This run uses the IHP SG13G2 PDK with a modified .lib file. The gates' delay, capacitance and power values were changed, so the results differ from those of the original IHP SG13G2. The other PDK files (.lef, .gds, wire RC) are unchanged.

$ cat src/rtl/muldiv_pkg.sv
// Shared constants, state/op encodings and helpers for the iterative multiply/divide controller.
package muldiv_pkg;

  localparam int MULDIV_W    = 32;
  localparam int MULDIV_ITER = 32;

  localparam logic OP_MULT = 1'b0;
  localparam logic OP_DIV  = 1'b1;

  typedef enum logic [2:0] {
    IDLE = 3'd0,
    LOAD = 3'd1,
    RUN  = 3'd2,
    FIX  = 3'd3,
    DONE = 3'd4
  } state_t;

  function automatic logic [MULDIV_W-1:0] abs_w(input logic [MULDIV_W-1:0] v);
    return v[MULDIV_W-1] ? -v : v;
  endfunction

endpackage

$ cat src/rtl/muldiv_step.sv
// One shift-add multiply step or one restoring-divide step on unsigned magnitudes.
// The divide path exists only when MULDIV_DIV_EN is defined.
module muldiv_step
  import muldiv_pkg::*;
(
`ifdef MULDIV_DIV_EN
  input  logic                op,
`endif
  input  logic [MULDIV_W-1:0] hi,
  input  logic [MULDIV_W-1:0] lo,
  input  logic [MULDIV_W-1:0] b_mag,
  output logic [MULDIV_W-1:0] hi_next,
  output logic [MULDIV_W-1:0] lo_next
);

  logic [MULDIV_W:0] mul_sum;
  // Multiplier bits sit in lo and are consumed LSB first while the sum shifts in from the top.
  assign mul_sum = {1'b0, hi} + (lo[0] ? {1'b0, b_mag} : {(MULDIV_W+1){1'b0}});

`ifdef MULDIV_DIV_EN
  logic [MULDIV_W:0] div_shift;
  logic [MULDIV_W:0] div_diff;
  // Remainder in hi, dividend bits shift out of lo MSB first while quotient bits shift in.
  assign div_shift = {hi, lo[MULDIV_W-1]};
  assign div_diff  = div_shift - {1'b0, b_mag};
`endif

  always_comb begin
    hi_next = mul_sum[MULDIV_W:1];
    lo_next = {mul_sum[0], lo[MULDIV_W-1:1]};
`ifdef MULDIV_DIV_EN
    if (op == OP_DIV) begin
      if (!div_diff[MULDIV_W]) begin
        hi_next = div_diff[MULDIV_W-1:0];
        lo_next = {lo[MULDIV_W-2:0], 1'b1};
      end else begin
        hi_next = div_shift[MULDIV_W-1:0];
        lo_next = {lo[MULDIV_W-2:0], 1'b0};
      end
    end
`endif
  end

endmodule

$ cat src/rtl/muldiv_ctrl.sv
// Iterative signed 32x32 multiply / 32/32 divide controller (IDLE-LOAD-RUN-FIX-DONE).
// Define MULDIV_DIV_EN to compile in divide support; without it op=1 starts are ignored.
module muldiv_ctrl
  import muldiv_pkg::*;
(
  input  logic                clock,
  input  logic                reset,
  input  logic                start,
  input  logic                op,
  input  logic [MULDIV_W-1:0] A_in,
  input  logic [MULDIV_W-1:0] B_in,
  output logic                busy,
  output logic                done,
  output logic                div_zero,
  output logic [MULDIV_W-1:0] HI_out,
  output logic [MULDIV_W-1:0] LO_out
);

  localparam logic [4:0] LAST_ITER = 5'(MULDIV_ITER - 1);

  state_t                state_reg;
  logic [MULDIV_W-1:0]   acc_hi_reg;
  logic [MULDIV_W-1:0]   acc_lo_reg;
  logic [MULDIV_W-1:0]   b_mag_reg;
  logic [4:0]            cnt_reg;
  logic                  sign_a_reg;
  logic                  sign_b_reg;
  logic                  busy_reg;
  logic                  done_reg;
  logic [MULDIV_W-1:0]   hi_out_reg;
  logic [MULDIV_W-1:0]   lo_out_reg;

  logic [MULDIV_W-1:0]   step_hi;
  logic [MULDIV_W-1:0]   step_lo;
  logic [MULDIV_W-1:0]   fix_hi;
  logic [MULDIV_W-1:0]   fix_lo;
  logic [2*MULDIV_W-1:0] neg_prod;
  logic                  accept;

`ifdef MULDIV_DIV_EN
  logic                  op_reg;
  logic                  dz_reg;
  logic                  div_zero_reg;

  assign accept = start;
`else
  assign accept = start && (op == OP_MULT);
`endif

  muldiv_step u_step (
`ifdef MULDIV_DIV_EN
    .op      (op_reg),
`endif
    .hi      (acc_hi_reg),
    .lo      (acc_lo_reg),
    .b_mag   (b_mag_reg),
    .hi_next (step_hi),
    .lo_next (step_lo)
  );

  assign neg_prod = -{acc_hi_reg, acc_lo_reg};

  always_comb begin
    fix_hi = (sign_a_reg ^ sign_b_reg) ? neg_prod[2*MULDIV_W-1:MULDIV_W] : acc_hi_reg;
    fix_lo = (sign_a_reg ^ sign_b_reg) ? neg_prod[MULDIV_W-1:0] : acc_lo_reg;
`ifdef MULDIV_DIV_EN
    // Quotient sign is the XOR of operand signs; remainder follows the dividend.
    if (op_reg == OP_DIV) begin
      fix_lo = (sign_a_reg ^ sign_b_reg) ? -acc_lo_reg : acc_lo_reg;
      fix_hi = sign_a_reg ? -acc_hi_reg : acc_hi_reg;
    end
`endif
  end

  always_ff @(posedge clock or posedge reset) begin
    if (reset) begin
      state_reg    <= IDLE;
      acc_hi_reg   <= '0;
      acc_lo_reg   <= '0;
      b_mag_reg    <= '0;
      cnt_reg      <= '0;
      sign_a_reg   <= 1'b0;
      sign_b_reg   <= 1'b0;
      busy_reg     <= 1'b0;
      done_reg     <= 1'b0;
      hi_out_reg   <= '0;
      lo_out_reg   <= '0;
`ifdef MULDIV_DIV_EN
      op_reg       <= 1'b0;
      dz_reg       <= 1'b0;
      div_zero_reg <= 1'b0;
`endif
    end else begin
      // Status outputs are registered from the state, so they trail it by one cycle.
      busy_reg <= (state_reg != IDLE);
      done_reg <= (state_reg == DONE);
`ifdef MULDIV_DIV_EN
      div_zero_reg <= (state_reg == DONE) && dz_reg;
`endif
      case (state_reg)
        IDLE: begin
          if (accept) begin
            acc_lo_reg <= A_in;
            b_mag_reg  <= B_in;
`ifdef MULDIV_DIV_EN
            op_reg     <= op;
            dz_reg     <= 1'b0;
`endif
            state_reg  <= LOAD;
          end
        end
        LOAD: begin
          sign_a_reg <= acc_lo_reg[MULDIV_W-1];
          sign_b_reg <= b_mag_reg[MULDIV_W-1];
          acc_lo_reg <= abs_w(acc_lo_reg);
          b_mag_reg  <= abs_w(b_mag_reg);
          acc_hi_reg <= '0;
          cnt_reg    <= '0;
          state_reg  <= RUN;
`ifdef MULDIV_DIV_EN
          if ((op_reg == OP_DIV) && (b_mag_reg == '0)) begin
            dz_reg    <= 1'b1;
            state_reg <= DONE;
          end
`endif
        end
        RUN: begin
          acc_hi_reg <= step_hi;
          acc_lo_reg <= step_lo;
          cnt_reg    <= cnt_reg + 5'd1;
          if (cnt_reg == LAST_ITER) state_reg <= FIX;
        end
        FIX: begin
          hi_out_reg <= fix_hi;
          lo_out_reg <= fix_lo;
          state_reg  <= DONE;
        end
        DONE:    state_reg <= IDLE;
        default: state_reg <= IDLE;
      endcase
    end
  end

  assign busy   = busy_reg;
  assign done   = done_reg;
  assign HI_out = hi_out_reg;
  assign LO_out = lo_out_reg;
`ifdef MULDIV_DIV_EN
  assign div_zero = div_zero_reg;
`else
  assign div_zero = 1'b0;
`endif

endmodule

$ cat config.mk
export PLATFORM = ihp-sg13g2
export DESIGN_NAME = muldiv_ctrl
export DESIGN_NICKNAME = d
export VERILOG_FILES = /design/src/rtl/muldiv_pkg.sv /design/src/rtl/muldiv_step.sv /design/src/rtl/muldiv_ctrl.sv
export SDC_FILE = /design/constraint.sdc
export NUM_CORES = 1
export LEC_CHECK = 0
export BUFFER_PORTS_ARGS = -buffer_cell sg13g2_buf_2
export CORE_ASPECT_RATIO = 0.8
export CORE_MARGIN = 20
export CORE_UTILIZATION = 50
export CTS_CLUSTER_SIZE = 4
export DETAILED_ROUTE_END_ITERATION = 10
export GPL_ROUTABILITY_DRIVEN = 0
export LIB_FILES = /design/modified/sg13g2_stdcell_typ_1p20V_25C.lib
export PLACE_DENSITY = 0.78
export REMOVE_ABC_BUFFERS = 1
export SYNTH_ARGS = -nofsm -noshare
export SYNTH_HDL_FRONTEND = slang
export SYNTH_HIERARCHICAL = 1
export SYNTH_SLANG_ARGS = --single-unit
$ cat constraint.sdc
create_clock -name clock -period 6.15 [get_ports clock]
set_input_delay 0.615 -clock clock [delete_from_list [all_inputs] [get_ports clock]]
set_output_delay 0.615 -clock clock [all_outputs]
set_load 0.05 [all_outputs]
$ cat ihp-sg13g2_excerpts/config.mk
# Some lines of ihp-sg13g2/config.mk
# The design's config.mk overrides what is set with ?=.
export DONT_USE_CELLS += \
sg13g2_lgcp_1 \
sg13g2_sighold \
sg13g2_slgcp_1 \
sg13g2_dfrbp_2
export CORE_MARGIN ?= 17.5
export PLACE_DENSITY ?= 0.65
export MIN_ROUTING_LAYER    ?= Metal2
export MAX_ROUTING_LAYER    ?= Metal5
$ cat ihp-sg13g2_excerpts/tech.lef
# Some lines of ihp-sg13g2/lef/sg13g2_tech.lef
LAYER Metal1
  TYPE ROUTING ;
  DIRECTION HORIZONTAL ;
  PITCH 0.42 ;
  WIDTH 0.16 ;
END Metal1
LAYER Metal2
  TYPE ROUTING ;
  DIRECTION VERTICAL ;
  PITCH 0.48 ;
  WIDTH 0.20 ;
END Metal2
LAYER Metal3
  TYPE ROUTING ;
  DIRECTION HORIZONTAL ;
  PITCH 0.42 ;
  WIDTH 0.20 ;
END Metal3
LAYER Metal4
  TYPE ROUTING ;
  DIRECTION VERTICAL ;
  PITCH 0.48 ;
  WIDTH 0.20 ;
END Metal4
LAYER Metal5
  TYPE ROUTING ;
  DIRECTION HORIZONTAL ;
  PITCH 0.42 ;
  WIDTH 0.20 ;
END Metal5
# Some lines of ihp-sg13g2/lef/sg13g2_stdcell.lef
SITE CoreSite
  CLASS CORE ;
  SIZE 0.48 BY 3.78 ;
END CoreSite
$ cat ihp-sg13g2_excerpts/setRC.tcl
# Some lines of ihp-sg13g2/setRC.tcl
# Resistance in kohm and capacitance in pF, per um of wire. Final timing uses extracted values instead.
set_layer_rc -layer Metal2 -resistance 2.53519E-03 -capacitance 1.69121E-04
set_layer_rc -layer Metal3 -resistance 1.54329E-03 -capacitance 1.82832E-04
set_layer_rc -layer Metal4 -resistance 6.31424E-04 -capacitance 1.66454E-04
set_layer_rc -layer Metal5 -resistance 6.84051E-04 -capacitance 8.57431E-05
set_wire_rc -signal -resistance 2.07259E-03 -capacitance 1.73072E-04
set_wire_rc -clock -resistance 2.48603E-03 -capacitance 1.44812E-04
$ cat ihp-sg13g2_excerpts/modified/cells.lib
/* modified .lib: these are not the original PDK's values */
/* Excerpt of the modified library that the flow read. It holds, for a selection of cell families,
   the type with the most total area after synthesis of the first run. Some cells of the worst setup
   path after layout of the first run are included. Delay tables are given for some arcs of that
   path, cut to the rows and columns near its slews and loads. Of an arc's conditions, only those
   that set its delay on the path are kept. The other tables are samples, cut to their first index
   points. Everything else is left out. */
/* /design/modified/sg13g2_stdcell_typ_1p20V_25C.lib (modified) */
library (sg13g2_stdcell_typ_1p20V_25C) {
  delay_model : table_lookup;
  capacitive_load_unit (1,pf);
  leakage_power_unit : "1pW";
  time_unit : "1ns";
  voltage_unit : "1V";
  nom_voltage : 1.2;
  power_lut_template (POWER_7x7ds1) {
    variable_1 : input_transition_time;
    variable_2 : total_output_net_capacitance;
  }
  lu_table_template (TIMING_DELAY_7x7ds1) {
    variable_1 : input_net_transition;
    variable_2 : total_output_net_capacitance;
  }
  power_lut_template (passive_POWER_7x1ds1) {
    variable_1 : input_transition_time;
  }
  cell (sg13g2_a21o_1) {
    area : 12.7008;
    pin (X) {
      direction : "output";
      function : "((A1*A2)+B1)";
      max_capacitance : 0.3;
      timing () {
        related_pin : "A2";
        timing_sense : positive_unate;
        timing_type : combinational;
        when : "!B1";
        cell_fall (TIMING_DELAY_7x7ds1) {
          index_1 ("0.0186, 0.0966, 0.174");
          index_2 ("0.001, 0.0234");
          values ( \
            "0.158874, 0.260752", \
            "0.20825, 0.311168", \
            "0.242614, 0.347706" \
          );
        }
      }
    }
    pin (A1) {
      direction : "input";
      capacitance : 0.00236429;
    }
    pin (A2) {
      direction : "input";
      capacitance : 0.00244239;
    }
    pin (B1) {
      direction : "input";
      capacitance : 0.00228952;
    }
  }
  cell (sg13g2_a22oi_1) {
    area : 10.8486;
    cell_leakage_power : 184.69;
    pin (Y) {
      direction : "output";
      function : "!((A1*A2)+(B1*B2))";
      max_capacitance : 0.3;
      internal_power () {
        related_pin : "B2";
        rise_power (POWER_7x7ds1) {
          index_1 ("0.0186, 0.0966, 0.174");
          index_2 ("0.001, 0.0234, 0.039");
          values ( \
            "0.00264795, 0.00289799, 0.00288592", \
            "0.00237698, 0.00266661, 0.00272843", \
            "0.0024306, 0.00264675, 0.00263802" \
          );
        }
      }
    }
    pin (A1) {
      direction : "input";
      capacitance : 0.00270014;
    }
    pin (A2) {
      direction : "input";
      capacitance : 0.00269325;
    }
    pin (B1) {
      direction : "input";
      capacitance : 0.00264295;
    }
    pin (B2) {
      direction : "input";
      capacitance : 0.00262339;
    }
  }
  cell (sg13g2_and2_1) {
    area : 9.072;
    cell_leakage_power : 187.15;
    pin (X) {
      direction : "output";
      function : "(A*B)";
      max_capacitance : 0.3;
      timing () {
        related_pin : "B";
        timing_sense : positive_unate;
        timing_type : combinational;
        cell_fall (TIMING_DELAY_7x7ds1) {
          index_1 ("0.0966, 0.174, 0.3294");
          index_2 ("0.001, 0.0234, 0.039");
          values ( \
            "0.166496, 0.265079, 0.325266", \
            "0.206674, 0.307562, 0.367954", \
            "0.263703, 0.370538, 0.430923" \
          );
        }
      }
    }
    pin (A) {
      direction : "input";
      capacitance : 0.00282224;
    }
    pin (B) {
      direction : "input";
      capacitance : 0.00281509;
    }
  }
  cell (sg13g2_buf_1) {
    area : 7.2576;
    cell_leakage_power : 105.904;
    pin (X) {
      direction : "output";
      function : "A";
      max_capacitance : 0.3;
      timing () {
        related_pin : "A";
        timing_sense : positive_unate;
        timing_type : combinational;
        cell_rise (TIMING_DELAY_7x7ds1) {
          index_1 ("0.0186, 0.0966");
          index_2 ("0.001, 0.0234, 0.039");
          values ( \
            "0.0591441, 0.137225, 0.18908", \
            "0.0987394, 0.177581, 0.229521" \
          );
        }
      }
    }
    pin (A) {
      direction : "input";
      capacitance : 0.00237656;
    }
  }
  cell (sg13g2_dfrbpq_1) {
    area : 48.9888;
    cell_leakage_power : 454.359;
    pin (Q) {
      direction : "output";
      function : "IQ";
      max_capacitance : 0.3;
      timing () {
        related_pin : "CLK";
        timing_sense : non_unate;
        timing_type : rising_edge;
        cell_rise (TIMING_DELAY_7x7ds1) {
          index_1 ("0.0186, 0.0966");
          index_2 ("0.001, 0.0234");
          values ( \
            "0.161001, 0.228203", \
            "0.199699, 0.267493" \
          );
        }
      }
    }
    pin (CLK) {
      direction : "input";
      capacitance : 0.00254811;
      internal_power () {
        rise_power (passive_POWER_7x1ds1) {
          index_1 ("0.0186, 0.0966");
          values ( \
            "0.0141399, 0.0136454" \
          );
        }
      }
    }
    pin (D) {
      direction : "input";
      capacitance : 0.00130605;
    }
    pin (RESET_B) {
      direction : "input";
      capacitance : 0.00467973;
    }
    ff (IQ,IQN) {
      clear : "RESET_B'";
      clocked_on : "CLK";
      next_state : "D";
    }
  }
  cell (sg13g2_inv_1) {
    area : 5.4432;
    cell_leakage_power : 52.9227;
    pin (Y) {
      direction : "output";
      function : "!(A)";
      max_capacitance : 0.3;
      timing () {
        related_pin : "A";
        timing_sense : negative_unate;
        timing_type : combinational;
        cell_rise (TIMING_DELAY_7x7ds1) {
          index_1 ("0.0186, 0.0966, 0.174, 0.3294");
          index_2 ("0.001, 0.0234");
          values ( \
            "0.03496, 0.144325", \
            "0.0677168, 0.216544", \
            "0.0840808, 0.273751", \
            "0.104465, 0.362248" \
          );
        }
      }
    }
    pin (A) {
      direction : "input";
      capacitance : 0.00326889;
    }
  }
  cell (sg13g2_mux2_1) {
    area : 18.144;
    cell_leakage_power : 234.022;
    pin (X) {
      direction : "output";
      function : "(!S*A0)+(S*A1)";
      max_capacitance : 0.3;
      timing () {
        related_pin : "A0";
        timing_sense : positive_unate;
        timing_type : combinational;
        cell_rise (TIMING_DELAY_7x7ds1) {
          index_1 ("0.0186, 0.0966, 0.174");
          index_2 ("0.001, 0.0234, 0.039");
          values ( \
            "0.115088, 0.217964, 0.282628", \
            "0.166823, 0.270183, 0.334988", \
            "0.202027, 0.306689, 0.371702" \
          );
        }
      }
    }
    pin (A0) {
      direction : "input";
      capacitance : 0.00236347;
    }
    pin (A1) {
      direction : "input";
      capacitance : 0.00245192;
    }
    pin (S) {
      direction : "input";
      capacitance : 0.00429276;
    }
  }
  cell (sg13g2_nand2_1) {
    area : 7.2576;
    cell_leakage_power : 70.6837;
    pin (Y) {
      direction : "output";
      function : "!(A*B)";
      max_capacitance : 0.3;
      timing () {
        related_pin : "A";
        timing_sense : negative_unate;
        timing_type : combinational;
        cell_fall (TIMING_DELAY_7x7ds1) {
          index_1 ("0.0966, 0.174, 0.3294, 0.6408");
          index_2 ("0.001, 0.0234, 0.039");
          values ( \
            "0.0672226, 0.210311, 0.292325", \
            "0.0835313, 0.255521, 0.343141", \
            "0.105834, 0.326587, 0.429377", \
            "0.137462, 0.431451, 0.562604" \
          );
        }
      }
    }
    pin (A) {
      direction : "input";
      capacitance : 0.00291479;
    }
    pin (B) {
      direction : "input";
      capacitance : 0.0030079;
    }
  }
  cell (sg13g2_nor2_1) {
    area : 7.2576;
    cell_leakage_power : 121.898;
    pin (Y) {
      direction : "output";
      function : "!(A+B)";
      max_capacitance : 0.3;
      timing () {
        related_pin : "A";
        timing_sense : negative_unate;
        timing_type : combinational;
        cell_rise (TIMING_DELAY_7x7ds1) {
          index_1 ("0.0186, 0.0966, 0.174");
          index_2 ("0.001, 0.0234, 0.039");
          values ( \
            "0.0406895, 0.167729, 0.254815", \
            "0.0636423, 0.197919, 0.285297", \
            "0.076114, 0.22426, 0.312753" \
          );
        }
      }
    }
    pin (A) {
      direction : "input";
      capacitance : 0.00261498;
    }
    pin (B) {
      direction : "input";
      capacitance : 0.00251039;
    }
  }
  cell (sg13g2_o21ai_1) {
    area : 9.072;
    cell_leakage_power : 178.562;
    pin (Y) {
      direction : "output";
      function : "!((A1+A2)*B1)";
      max_capacitance : 0.3;
      timing () {
        related_pin : "A2";
        timing_sense : negative_unate;
        timing_type : combinational;
        cell_rise (TIMING_DELAY_7x7ds1) {
          index_1 ("0.0966, 0.174");
          index_2 ("0.001, 0.0234");
          values ( \
            "0.101082, 0.289791", \
            "0.124823, 0.329814" \
          );
        }
      }
      internal_power () {
        related_pin : "B1";
        rise_power (POWER_7x7ds1) {
          index_1 ("0.0186, 0.0966");
          index_2 ("0.001, 0.0234, 0.039");
          values ( \
            "0.0027273, 0.00355435, 0.00354208", \
            "0.00248032, 0.00317425, 0.00323701" \
          );
        }
      }
    }
    pin (A1) {
      direction : "input";
      capacitance : 0.00300068;
    }
    pin (A2) {
      direction : "input";
      capacitance : 0.00297313;
    }
    pin (B1) {
      direction : "input";
      capacitance : 0.00285657;
    }
  }
  cell (sg13g2_or3_1) {
    area : 12.7008;
    cell_leakage_power : 97.5384;
    pin (X) {
      direction : "output";
      function : "(A+B+C)";
      max_capacitance : 0.3;
    }
    pin (A) {
      direction : "input";
      capacitance : 0.00254235;
    }
    pin (B) {
      direction : "input";
      capacitance : 0.00247708;
    }
    pin (C) {
      direction : "input";
      capacitance : 0.00235502;
    }
  }
  cell (sg13g2_or4_1) {
    area : 14.5152;
    pin (X) {
      direction : "output";
      function : "(A+B+C+D)";
      max_capacitance : 0.3;
      timing () {
        related_pin : "A";
        timing_sense : positive_unate;
        timing_type : combinational;
        cell_fall (TIMING_DELAY_7x7ds1) {
          index_1 ("0.0186, 0.0966, 0.174, 0.3294");
          index_2 ("0.001, 0.0234");
          values ( \
            "0.236633, 0.347081", \
            "0.269888, 0.380309", \
            "0.293877, 0.405093", \
            "0.329662, 0.443612" \
          );
        }
      }
    }
    pin (A) {
      direction : "input";
      capacitance : 0.00253609;
    }
    pin (B) {
      direction : "input";
      capacitance : 0.00244721;
    }
    pin (C) {
      direction : "input";
      capacitance : 0.0024151;
    }
    pin (D) {
      direction : "input";
      capacitance : 0.00233464;
    }
  }
  cell (sg13g2_tielo) {
    area : 7.2576;
    cell_leakage_power : 88.5074;
    pin (L_LO) {
      direction : "output";
      function : "0";
    }
  }
  cell (sg13g2_xnor2_1) {
    area : 14.5152;
    cell_leakage_power : 225.93;
    pin (Y) {
      direction : "output";
      function : "!(A^B)";
      max_capacitance : 0.3;
    }
    pin (A) {
      direction : "input";
      capacitance : 0.00550935;
    }
    pin (B) {
      direction : "input";
      capacitance : 0.00498654;
    }
  }
  cell (sg13g2_xor2_1) {
    area : 14.5152;
    pin (X) {
      direction : "output";
      function : "(A^B)";
      max_capacitance : 0.3;
      timing () {
        related_pin : "A";
        timing_sense : positive_unate;
        timing_type : combinational;
        when : "!B";
        cell_rise (TIMING_DELAY_7x7ds1) {
          index_1 ("0.174, 0.3294");
          index_2 ("0.001, 0.0234, 0.039");
          values ( \
            "0.231149, 0.460365, 0.616925", \
            "0.294678, 0.522635, 0.678791" \
          );
        }
      }
    }
    pin (A) {
      direction : "input";
      capacitance : 0.00563036;
    }
    pin (B) {
      direction : "input";
      capacitance : 0.0050329;
    }
  }
}
(results with the modified .lib)
### The excerpt's cells in the synthesized netlist of the first run

Cells by type
* dfrbpq_1: count 172, area of all instances 8426.1 um^2
* o21ai_1: count 209, area of all instances 1896.0 um^2
* a22oi_1: count 112, area of all instances 1215.0 um^2
* nand2_1: count 159, area of all instances 1154.0 um^2
* nor2_1: count 132, area of all instances 958.0 um^2
* buf_1: count 125, area of all instances 907.2 um^2
* xnor2_1: count 57, area of all instances 827.4 um^2
* xor2_1: count 32, area of all instances 464.5 um^2
* or3_1: count 36, area of all instances 457.2 um^2
* inv_1: count 74, area of all instances 402.8 um^2
* and2_1: count 43, area of all instances 390.1 um^2
* or4_1: count 24, area of all instances 348.4 um^2
* a21o_1: count 19, area of all instances 241.3 um^2
* mux2_1: count 9, area of all instances 163.3 um^2
* tielo: count 1, area of all instances 7.3 um^2
* other types (25): count 581, area of all instances 6348.6 um^2
* all cells: count 1785, area of all instances 24207.1 um^2

### Worst setup path after layout of the first run, arc by arc

Loads are pin plus wire capacitance. Wire resistance can move a delay away from a plain table lookup.

* kind: register to register
* clock arrival at the launching flip-flop: 0.4596 ns

Arcs
* dfrbpq_1: timing arc CLK to Q, edges rise to rise, wire delay to the input 0.0000 ns, input transition 0.0327 ns, fanout 5, output load 0.0176 pF, cell delay 0.2179 ns, output arrival 0.6774 ns
* buf_1: timing arc A to X, edges rise to rise, wire delay to the input 0.0001 ns, input transition 0.0817 ns, fanout 8, output load 0.0386 pF, cell delay 0.2201 ns, output arrival 0.8977 ns
* xor2_1: timing arc A to X, edges rise to rise, wire delay to the input 0.0005 ns, input transition 0.1934 ns, fanout 1, output load 0.0042 pF, cell delay 0.2722 ns, output arrival 1.1704 ns
* a22oi_1: timing arc B1 to Y, edges rise to fall, wire delay to the input 0.0000 ns, input transition 0.1325 ns, fanout 1, output load 0.0065 pF, cell delay 0.1579 ns, output arrival 1.3283 ns
* o21ai_1: timing arc A2 to Y, edges fall to rise, wire delay to the input 0.0001 ns, input transition 0.1155 ns, fanout 3, output load 0.0115 pF, cell delay 0.1968 ns, output arrival 1.5252 ns
* nand2_1: timing arc A to Y, edges rise to fall, wire delay to the input 0.0001 ns, input transition 0.1753 ns, fanout 4, output load 0.0147 pF, cell delay 0.1889 ns, output arrival 1.7142 ns
* or4_1: timing arc A to X, edges fall to fall, wire delay to the input 0.0002 ns, input transition 0.1524 ns, fanout 2, output load 0.0093 pF, cell delay 0.3280 ns, output arrival 2.0424 ns
* a21o_1: timing arc A2 to X, edges fall to fall, wire delay to the input 0.0001 ns, input transition 0.0768 ns, fanout 2, output load 0.0190 pF, cell delay 0.2780 ns, output arrival 2.3206 ns
* a21oi_2: timing arc A2 to Y, edges fall to rise, wire delay to the input 0.0004 ns, input transition 0.1204 ns, fanout 4, output load 0.0225 pF, cell delay 0.2386 ns, output arrival 2.5596 ns
* a21oi_2: timing arc A1 to Y, edges rise to fall, wire delay to the input 0.0003 ns, input transition 0.2091 ns, fanout 3, output load 0.0110 pF, cell delay 0.1838 ns, output arrival 2.7437 ns
* and2_1: timing arc B to X, edges fall to fall, wire delay to the input 0.0002 ns, input transition 0.1258 ns, fanout 1, output load 0.0037 pF, cell delay 0.1936 ns, output arrival 2.9375 ns
* a221oi_1: timing arc B1 to Y, edges fall to rise, wire delay to the input 0.0000 ns, input transition 0.0439 ns, fanout 1, output load 0.0105 pF, cell delay 0.2991 ns, output arrival 3.2366 ns
* xnor2_1: timing arc B to Y, edges rise to rise, wire delay to the input 0.0002 ns, input transition 0.3048 ns, fanout 1, output load 0.0052 pF, cell delay 0.2774 ns, output arrival 3.5142 ns
* a22oi_1: timing arc A1 to Y, edges rise to fall, wire delay to the input 0.0001 ns, input transition 0.1995 ns, fanout 1, output load 0.0045 pF, cell delay 0.1912 ns, output arrival 3.7054 ns
* inv_1: timing arc A to Y, edges fall to rise, wire delay to the input 0.0000 ns, input transition 0.1293 ns, fanout 1, output load 0.0044 pF, cell delay 0.0996 ns, output arrival 3.8050 ns

* arrival: 3.8050 ns
* required time: 6.4740 ns
* setup slack: 2.6690 ns

(results with the modified .lib)
==> results of run 1 <==
-- cell type report --
type / instances / area [sq um]
repair buffers: 373 / 2948
tie cells: 1 / 7.258
multi-input cells: 1315 / 13190
clock buffers: 61 / 1613
flip-flops and latches: 172 / 8426
fillers: 2675 / 20760
inverters: 77 / 435.5
-- path summary, 6_finish.rpt --
check                                     startpoint                    endpoint  cells past startpoint
min                            LO_out[8]$_DFFE_PP0P_       LO_out[8]$_DFFE_PP0P_                      2
max reg2reg                b_mag_reg[16]$_DFFE_PP0P_  acc_hi_reg[30]$_DFFE_PP0P_                     14
max                        b_mag_reg[16]$_DFFE_PP0P_  acc_hi_reg[30]$_DFFE_PP0P_                     14
min in group asynchronous                      reset      LO_out[15]$_DFFE_PP0P_                      3
min reg2reg                    LO_out[8]$_DFFE_PP0P_       LO_out[8]$_DFFE_PP0P_                      2
max in group asynchronous                      reset    b_mag_reg[9]$_DFFE_PP0P_                      7
-- metrics by stage --
step | total power, W | util [%] | instances | instance area, sq um | worst slack [ns]
finish | 0.007505 | 56.18 | 1999 | 26620 | 2.669
global route | 0.007849 | 56.18 | 1999 | 26620 | 2.411
CTS | 0.007463 | 56.18 | 1999 | 26620 | 2.766
detailed placement | 0.005939 | 52.77 | 1938 | 25000 | 2.820
global placement | 0.005849 | 52.77 | 1938 | 25000 | 2.935
floorplan | 0.005000 | - | 1565 | 22050 | 0.7487
-- cell families (layout without fill, tap and decap cells) --
| kind of cell | after synthesis | in the layout |
|---|---|---|
| xor gates and xnor gates | 89 | 89 |
| AOI/OAI and AO/OA | 431 | 431 |
| buffers and inverters | 297 | 511 |
| and+or+nand+nor | 786 | 786 |
| other | 1 | 1 |
| muxes | 9 | 9 |
| DFF | 172 | 172 |
-- Yosys cell counts, drive strengths merged --
cell      n  area [sq um]
nor2    134         979.8
nand4    48         522.5
nand2b   30         272.2
mux2      9         163.3
nand2   162          1187
dfrbpq  172          8426
nand3b   18         228.6
tielo     1         7.258
a22oi   112          1215
a21o     19         241.3
a21oi    57         538.9
or4      24         348.4
and3      8         101.6
nor3     66         627.8
nor2b    31         284.9
or3      36         457.2
buf     220          2157
a221oi   34         493.5
nor4     43         598.8
inv      77         435.5
xnor2    57         827.4
and2     43         390.1
and4      8         116.1
o21ai   209          1896
nand3   105         952.6
xor2     32         464.5
or2      30         274.0
-- power breakdown --
part | total, W | internal [W] | switching, W
clock network | 0.00152 | 0.00114 | 0.000378
registers | 0.00312 | 0.00279 | 0.000335
logic | 0.00286 | 0.00119 | 0.00166
total | 0.00750 | 0.00512 | 0.00238
-- placed cells by master, fill, tap and decap left out, types with 33 or more instances in the layout --
| cell type | Yosys | routed |
|---|---|---|
| a22oi_1 | 112 | 112 |
| inv_1 | 74 | 74 |
| nand2_1 | 159 | 159 |
| buf_8 | 9 | 33 |
| nand3_1 | 105 | 105 |
| and2_1 | 43 | 43 |
| nor2_1 | 132 | 132 |
| a21oi_1 | 53 | 53 |
| nor3_1 | 62 | 62 |
| or3_1 | 36 | 36 |
| a221oi_1 | 34 | 34 |
| xnor2_1 | 57 | 57 |
| nand4_1 | 48 | 48 |
| o21ai_1 | 209 | 209 |
| buf_2 | 50 | 145 |
| dfrbpq_1 | 172 | 172 |
| buf_1 | 125 | 240 |
-- worst register-to-register path, delay by kind of cell, from the launching register on --
| kind | cells | stage delay [ns] |
|---|---|---|
| compound gates | 7 | 1.55 |
| xor+xnor | 2 | 0.55 |
| buf+inv | 2 | 0.32 |
| flops | 1 | 0.22 |
| simple gates | 3 | 0.71 |
-- metal layers --
metal	GRT usage, %	part of all wire (%)	vias to the layer above
Metal3	18.65	47	639
Metal5	0	0.19	-
Metal2	26.50	48	6562
Metal1	-	-	6801
Metal4	0.3298	5.6	15
==> metrics.cfg, run 1 <==
[clock_network]
cts.clk_slew.worst_paths_ns = 0.03
ctsHoldBuffers = 0
cts.sinks = 172
cts_resized = 0
cts_tree = done
cts_buffers = 49
htree_levels = 5
cts_setup_buffers = 0
max-clock-path-buffers = 3
cts-root-buf = buf_8
clkLatencyLatePin_ns = 0.47

[drt]
vias = 14020
drt-initial-drc-count = 1119
wl_metal2_um = 27710
routed-wl-metal3_um = 27110
antenna_left = 0
drcViolationCount = 0
wirelength_um = 58230
routed_via_density = 7.012
wl_metal4_um = 3287
wire_per_inst_um = 29.13
dr.pass1.iters = 4

[global_route]
grtUsageTotal_pct = 11.15
grt_pass1_wl_um = 90940
grt_pass1_vias = 13440
antenna_found_initial = 0
grt_max_degree = 17
grt_overflow_total = 0

[synthesis]
synth_comb_area_leader = simple AND/OR/NAND/NOR gates
synth_xor_area_share_pct = 5.337
synth_compound_gate_area_share_pct = 18.11
postSynthCellCount = 1785
avgSynthCellArea_sq_um = 13.56
yosysSeqAreaShare_pct = 34.81
synthMuxAreaShare_pct = 0.6746
synth-seq-cells = 172
synth_area_sq_mm = 0.02421
yosys.cell_types.count = 40
synthSimpleGateAreaFrac_pct = 30.33
yosys_warnings = 4

[sta]
drv_fanout = 1
finalMaxSlewViolations = 0
fin_crit_sh_pct = 56.60
tightest_slew_ns = 0.8430
rsz0062_at_grt = no
clock.fmax_mhz = 287.3
setup-violations-final = 0
final-hold-violation-count = 0
final.min_clock_period_ns = 3.481
hold_slack_ns = 0.3082
fin_tns_setup_ns = 0
skew_ns = 0.008657
maxSlewHeadroom_pct = 66.38

[finish]
diodes = 0
nets = 2057
area_growth_pct = 9.929
drive_above_1_share_pct = 11.21

[critical_path]
cpMaxStageDelayCell = or4_1
arrival_ns = 3.81
path_max_fanout = 8
path_delay_family = compound AO/OA/AOI/OAI gates
path_buf_inv = 2
worstPathRequired_ns = 6.47
r2r_slack_ns = 2.67
critPathLaunchType = flop
critical_path_class = reg -> reg
cp_cell_sequence = buf_1, xor2_1, a22oi_1, o21ai_1, nand2_1, or4_1, a21o_1, a21oi_2, a21oi_2, and2_1, a221oi_1, xnor2_1, a22oi_1, inv_1
critPathMaxStageDelay_ns = 0.33
end_kind = flop

[floorplanning]
core_sq_mm = 0.04738
start_util_pct = 51.10
dieArea_sq_mm = 0.06774
io-pin-count = 135
die_w_um = 286.0
rows = 51
fp.dieH_um = 236.8
tap_cells = 0

[outcome]
status = finished with violations
violations = fanout limit

[placement]
numPortBuffers = 133
hpwl_um = 45850

[job]
max_cap_viol_count = 0

[power]
irDropWorstVdd_v = 0.005196
power_density_mw_per_mm2 = 282.0
leakagePower_nw = 2031

[hold_path]
hp-class = reg -> reg

Power figures use the tool's default switching activity.
==> inputs of run 2 (changes only) <==
Clock period 6.15 ns to 3.5 ns, I/O delays scaled along.
(results with the modified .lib)
==> run 2 against run 1 <==
Net effect:
- the run still ends with fanout limit unresolved
- routed wire length grew 0.97%
- combinational power up 76%
- clock power grew 78%
- final area rose by 0.46%
- sequential cell count unchanged
- global-route usage barely moved
- sequential share of layout area decreased by 0.14 points
- first-iteration DRC count rose by 5.3%
- utilization is 0.26 points higher
- count of clock-buffer cells in the layout unchanged
- critical endpoint unchanged
==> metrics.cfg, run 2 (synthesis results as in run 1) <==
[critical_path]
critical_path_class = reg -> reg
critPathLaunchType = flop
critPathMaxStageDelay_ns = 0.32  ; about the same
worstPathRequired_ns = 3.84  ; -2.63 ns
arrival_ns = 3.56  ; -0.25 ns
cp_cell_sequence = inv_8, a221oi_1, a221oi_1, buf_2, nor4_2, o21ai_1, a21o_1, a21o_1, o21ai_1, nor3_1, a221oi_1, xnor2_1, a22oi_1, inv_1
crit_top_cell = a221oi_1
path_max_fanout = 5  ; -3
cpMaxStageDelayCell = a221oi_1
end_kind = flop

[drt]
wl_metal2_um = 28080  ; +1.3%
wire_per_inst_um = 29.19  ; +0.22%
routed_via_density = 6.977  ; -0.50%
vias = 14050  ; +0.24%
wirelength_um = 58790  ; +0.97%
wl_metal4_um = 3663  ; +11%
drt-initial-drc-count = 1178  ; +5.3%
drcViolationCount = 0  ; unchanged
dr.pass1.iters = 5  ; +1
antenna_left = 0  ; unchanged
routed-wl-metal3_um = 26990  ; -0.46%

[finish]
nets = 2072  ; +0.73%
area_growth_pct = 10.44
final_cell_mix = buf_1, o21ai_1, dfrbpq_1
diodes = 0  ; unchanged
drive_above_1_share_pct = 11.52  ; +0.31 points
post-route-util_pct = 56.44  ; +0.26 points
mostFrequentLayoutCell = buf_1
n_fill_cell = 2633  ; -1.6%

[placement]
hpwl_um = 45700  ; -0.34%
place_ws_ns = 0.2157  ; -2.604 ns
numPortBuffers = 133  ; unchanged

[clock_network]
cts.clk_slew.worst_paths_ns = 0.04  ; about the same
max-clock-path-buffers = 3  ; unchanged
cts-root-buf = buf_8
ctsHoldBuffers = 0  ; unchanged
cts_buffers = 49  ; unchanged
cts_tree = done
clkLatencyLatePin_ns = 0.48  ; about the same
htree_levels = 5  ; unchanged
cts.sinks = 172  ; unchanged

[power]
power_density_mw_per_mm2 = 494.9  ; +76%
seq_power_share_pct = 41.5  ; about the same
p_int_w = 0.009028  ; +76%
pwr-share-clk_pct = 20.4  ; about the same
pwr-share-comb_pct = 38.1  ; about the same
leakagePower_nw = 2033  ; about the same
p_switching_w = 0.004203  ; +77%
netSwitchingFraction_pct = 31.76  ; +0.078 points
irDropWorstVdd_v = 0.007543  ; +45%

[outcome]
status = finished with violations
violations = fanout limit

[sta]
drv_fanout = 1  ; unchanged
setup-violations-final = 0  ; unchanged
hold_slack_ns = 0.07087  ; -0.2373 ns
skew_ns = 0.02182  ; +0.01317 ns
tightest_slew_ns = 0.5306  ; -0.3124 ns
final-hold-violation-count = 0  ; unchanged
final.min_clock_period_ns = 3.225  ; -0.2562 ns
setup_ws_ns = 0.2752  ; -2.394 ns
fin_crit_sh_pct = 92.14  ; +36 points
finalMaxSlewViolations = 0  ; unchanged
clock.fmax_mhz = 310.1  ; +7.9%
maxSlewHeadroom_pct = 78.84  ; +12 points

[global_route]
grt_max_degree = 17  ; unchanged
grt_pass1_wl_um = 90530  ; -0.44%
antenna_found_initial = 0  ; unchanged
grtUsageTotal_pct = 11.15  ; about the same
grt_pass1_vias = 13420  ; -0.10%
grt_overflow_total = 0  ; unchanged

[floorplanning]
rows = 51  ; unchanged
core_sq_mm = 0.04738  ; unchanged
fp.dieH_um = 236.8  ; unchanged
dieArea_sq_mm = 0.06774  ; unchanged
die_w_um = 286.0  ; unchanged
start_util_pct = 51.10  ; unchanged
io-pin-count = 135  ; unchanged
tap_cells = 0  ; unchanged

[hold_path]
hp-class = in -> reg

[job]
max_cap_viol_count = 0  ; unchanged

-- run 2: power by group through the flow --
stage                     logic (W)  registers [W]  clock network [W]
final                       0.00504        0.00550            0.00270
after global routing        0.00544        0.00558            0.00279
after CTS                   0.00496        0.00549            0.00270
after detailed placement    0.00491        0.00552                  0
after global placement      0.00481        0.00549                  0
after floorplan             0.00263        0.00615                  0
-- run 2: what timing repair did --
item / 4_1_cts / 5_1_grt
setup buffers: 0 / 7
gates resized for setup: 0 / 1
setup endpoints to repair: 0 / 5
-- run 2: layout make-up --
cell class | count | area [sq um] | share of cell area [%]
Multi-Input combinational cell | 1315 | 13190 | 49.31
Sequential cell | 172 | 8428 | 31.52
Tie cell | 1 | 7.258 | 0.02714
Timing Repair Buffer | 388 | 3070 | 11.48
Clock buffer | 61 | 1613 | 6.032
Inverter | 77 | 435.5 | 1.629
-- run 2: final timing paths --
check                                          from                    endpoint  slack (ns)  cells after the start
setup / recovery           b_mag_reg[3]$_DFFE_PP0P_  acc_hi_reg[30]$_DFFE_PP0P_        0.28                     14
hold reg to reg              LO_out[19]$_DFFE_PP0P_      LO_out[19]$_DFFE_PP0P_        0.30                      2
setup reg to reg           b_mag_reg[3]$_DFFE_PP0P_  acc_hi_reg[30]$_DFFE_PP0P_        0.28                     14
max in group asynchronous                     reset    b_mag_reg[9]$_DFFE_PP0P_        2.18                      5
hold / removal                             B_in[15]   b_mag_reg[15]$_DFFE_PP0P_        0.07                      3
min in group asynchronous                     reset   acc_lo_reg[5]$_DFFE_PP0P_        0.62                      3
-- run 2: metal layers --
metal   global-route usage, %  up-vias  share of wire (%)
Metal1                      -     6837                  -
Metal4                 0.4786       14                6.2
Metal2                  26.46     6525                 48
Metal3                  18.56      675                 46
Metal5                      0        -               0.11
-- run 2: worst max-delay path: cells and delay by family (launching register included) --
family	cells	cell delay [ns]
DFF	1	0.31
buffers and inverters	3	0.34
xor gates and xnor gates	1	0.25
and+or+nand+nor	2	0.27
AOI/OAI and AO/OA	8	1.93
-- run 2: metrics by stage --
step	area, sq um	std cells	total power, W	TNS, ns
2_1_floorplan	22050	1565	0.008785	-342.54
6_report	26740	2014	0.01323	0
5_1_grt	26740	2014	0.01381	-0.07921
3_5_place_dp	25070	1946	0.01043	0
3_3_place_gp	25070	1946	0.01030	0
4_1_cts	26680	2007	0.01314	0
==> inputs of run 3 (changes only) <==
--- a/config.mk
+++ b/config.mk
@@ -8,5 +8,4 @@
 export BUFFER_PORTS_ARGS = -buffer_cell sg13g2_buf_2
 export CORE_ASPECT_RATIO = 0.8
-export CORE_MARGIN = 20
 export CORE_UTILIZATION = 50
 export CTS_CLUSTER_SIZE = 4
==> constraint.sdc (replaced) <==
create_clock -name clock -period 3.5 [get_ports clock]
set_input_delay 0.35 -clock clock [delete_from_list [all_inputs] [get_ports clock]]
set_output_delay 0.35 -clock clock [all_outputs]
set_load 0.01 [all_outputs]
(results with the modified .lib)
==> run 3 against run 2 <==
Net effect:
- global-route usage grew 0.29 points
- first-iteration DRC count decreased by 0.42%
- sequential cell count unchanged
- sequential power barely moved
- clock power hardly changed
- critical endpoint unchanged
- the run still ends with fanout limit unresolved
==> metrics.cfg, run 3 (synthesis results as in run 1) <==
[sta]
tightest_slew_ns = 0.6880  ; +0.1574 ns
setup-violations-final = 0  ; unchanged
final.min_clock_period_ns = 3.268  ; +0.04316 ns
final-hold-violation-count = 0  ; unchanged
finalMaxSlewViolations = 0  ; unchanged
skew_ns = 0.01273  ; -0.009095 ns
clock.fmax_mhz = 306.0  ; -1.3%
fin_tns_setup_ns = 0  ; unchanged
hold_slack_ns = 0.06989  ; -0.0009810 ns
fin_crit_sh_pct = 93.37  ; +1.2 points
setup_ws_ns = 0.2320  ; -0.04316 ns
drv_fanout = 1  ; unchanged
maxSlewHeadroom_pct = 72.56  ; -6.3 points

[drt]
vias = 14180  ; +0.88%
wirelength_um = 59060  ; +0.45%
dr.pass1.iters = 5  ; unchanged
antenna_left = 0  ; unchanged
wire_per_inst_um = 29.40  ; +0.70%
drt-initial-drc-count = 1173  ; -0.42%
routed_via_density = 7.056  ; +1.1%
drcViolationCount = 0  ; unchanged

[finish]
layoutNonFillerInstCount = 2009  ; -0.25%
mostFrequentLayoutCell = buf_1
final_cell_mix = buf_1, o21ai_1, dfrbpq_1
n_fill_cell = 2690  ; +2.2%
regArea_sq_mm = 0.008430  ; about the same
area_growth_pct = 10.32
diodes = 0  ; unchanged
nets = 2067  ; -0.24%
drive_above_1_share_pct = 11.60  ; +0.078 points
multi_input_area_sq_mm = 0.01319  ; unchanged

[power]
leakagePower_nw = 2016  ; -0.85%
irDropWorstVdd_v = 0.008908  ; +18%
totalPowerFinal_w = 0.01279  ; -3.4%
power_density_mw_per_mm2 = 478.8  ; -3.3%

[critical_path]
worstPathRequired_ns = 3.84  ; about the same
arrival_ns = 3.61  ; +0.05 ns
r2r-end = acc_hi_reg[30]$_DFFE_PP0P_
reg2reg_from = b_mag_reg[2]$_DFFE_PP0P_
r2r_slack_ns = 0.23  ; -0.04 ns
critPathMaxStageDelay_ns = 0.31  ; about the same
cp_cell_sequence = nand2_2, a221oi_1, a221oi_1, buf_2, nor4_2, o21ai_1, a21o_1, a21o_1, o21ai_1, nor3_1, a221oi_1, xnor2_1, a22oi_1, inv_1
path_max_fanout = 7  ; +2
endpoint = acc_hi_reg[30]$_DFFE_PP0P_
reg2reg_depth = 14  ; unchanged
path_buf_inv = 2  ; -1
critical_path_class = reg -> reg
critPathLaunchType = flop
crit_top_cell = a221oi_1
startpoint = b_mag_reg[2]$_DFFE_PP0P_
end_kind = flop
crit_cells = 14  ; unchanged
path_delay_family = compound AO/OA/AOI/OAI gates
cpMaxStageDelayCell = a21o_1

[clock_network]
ctsHoldBuffers = 0  ; unchanged
cts.sinks = 172  ; unchanged
htree_levels = 5  ; unchanged
clkLatencyLatePin_ns = 0.47  ; about the same
cts.clk_slew.worst_paths_ns = 0.04  ; about the same
max-clock-path-buffers = 3  ; unchanged
cts-root-buf = buf_8
cts_buffers = 49  ; unchanged
cts_tree = done

[floorplanning]
core_sq_mm = 0.04738  ; unchanged
dieArea_sq_mm = 0.06515  ; -3.8%
start_util_pct = 51.10  ; unchanged
tap_cells = 0  ; unchanged
fp.dieH_um = 231.8  ; -2.1%
rows = 51  ; unchanged
die_w_um = 281.0  ; -1.7%
io-pin-count = 135  ; unchanged

[outcome]
violations = fanout limit
status = finished with violations

[placement]
numPortBuffers = 133  ; unchanged
place_ws_ns = 0.2770  ; +0.06136 ns
hpwl_um = 46260  ; +1.2%
place_inst = 1944  ; -0.10%

[global_route]
grt_pass1_wl_um = 90460  ; about the same
grt_max_degree = 17  ; unchanged
antenna_found_initial = 0  ; unchanged
grt_pass1_vias = 13330  ; -0.69%
grtUsageTotal_pct = 11.44  ; +0.29 points
grt_overflow_total = 0  ; unchanged

[hold_path]
hp-class = in -> reg

[job]
max_cap_viol_count = 0  ; unchanged

-- run 3: changes by cell type in the layout (fill, tap and decap cells not counted), sizes merged --
cell / before / now
buf: 449 / 444
-- run 3: report_power, final --
group          internal [W]  switching (W)
sequential          0.00490       0.000588
clock               0.00201       0.000670
combinational       0.00210        0.00251
total               0.00902        0.00377
-- run 3: worst register-to-register path, stage delays in order, from the launching register on --
cell	delay [ns]
dfrbpq_2	0.25
nand2_2	0.10
a221oi_1	0.29
a221oi_1	0.23
buf_2	0.18
nor4_2	0.19
o21ai_1	0.17
a21o_1	0.30
a21o_1	0.31
o21ai_1	0.24
nor3_1	0.09
a221oi_1	0.25
xnor2_1	0.26
a22oi_1	0.19
inv_1	0.08
-- run 3: worst min-delay path by stage --
stage,slack [ns],end,cells after the start,start
3_5_place_dp,0.30,LO_out[8]$_DFFE_PP0P_,2,LO_out[8]$_DFFE_PP0P_
3_3_place_gp,0.30,LO_out[7]$_DFFE_PP0P_,2,LO_out[7]$_DFFE_PP0P_
4_1_cts,0.04,b_mag_reg[15]$_DFFE_PP0P_,3,B_in[15]
2_1_floorplan,0.29,cnt_reg[4]$_DFFE_PP0P_,1,cnt_reg[4]$_DFFE_PP0P_
6_report,0.07,b_mag_reg[15]$_DFFE_PP0P_,3,B_in[15]
5_1_grt,0.04,b_mag_reg[7]$_DFFE_PP0P_,3,B_in[7]
-- run 3: metal layers --
metal / vias up / wire length, um / share of wire [%] / track usage (%)
Metal4: 14 / 4206 / 7.1 / 0.6278
Metal2: 6616 / 27430 / 46 / 26.99
Metal1: 6820 / - / - / -
Metal3: 725 / 27370 / 46 / 19.03
Metal5: - / 49 / 0.083 / 0
-- run 3: area by class of cell --
| class | instances | area share, % |
|---|---|---|
| multi-input combinational | 1315 | 49.36 |
| sequential | 172 | 31.56 |
| timing repair buffer | 383 | 11.38 |
| clock buffer | 61 | 6.039 |
| inverter | 77 | 1.630 |
| tie | 1 | 0.02717 |
-- run 3: through the flow --
stage / util (%) / area, sq um
2_1_floorplan: - / 22050
3_3_place_gp: 52.88 / 25060
3_5_place_dp: 52.88 / 25060
4_1_cts: 56.29 / 26670
5_1_grt: 56.38 / 26710
6_report: 56.38 / 26710
-- run 3: what timing repair did --
item	in CTS	in global routing
resized for setup	0	4
endpoints found under the setup margin	0	3
setup buffers	0	4
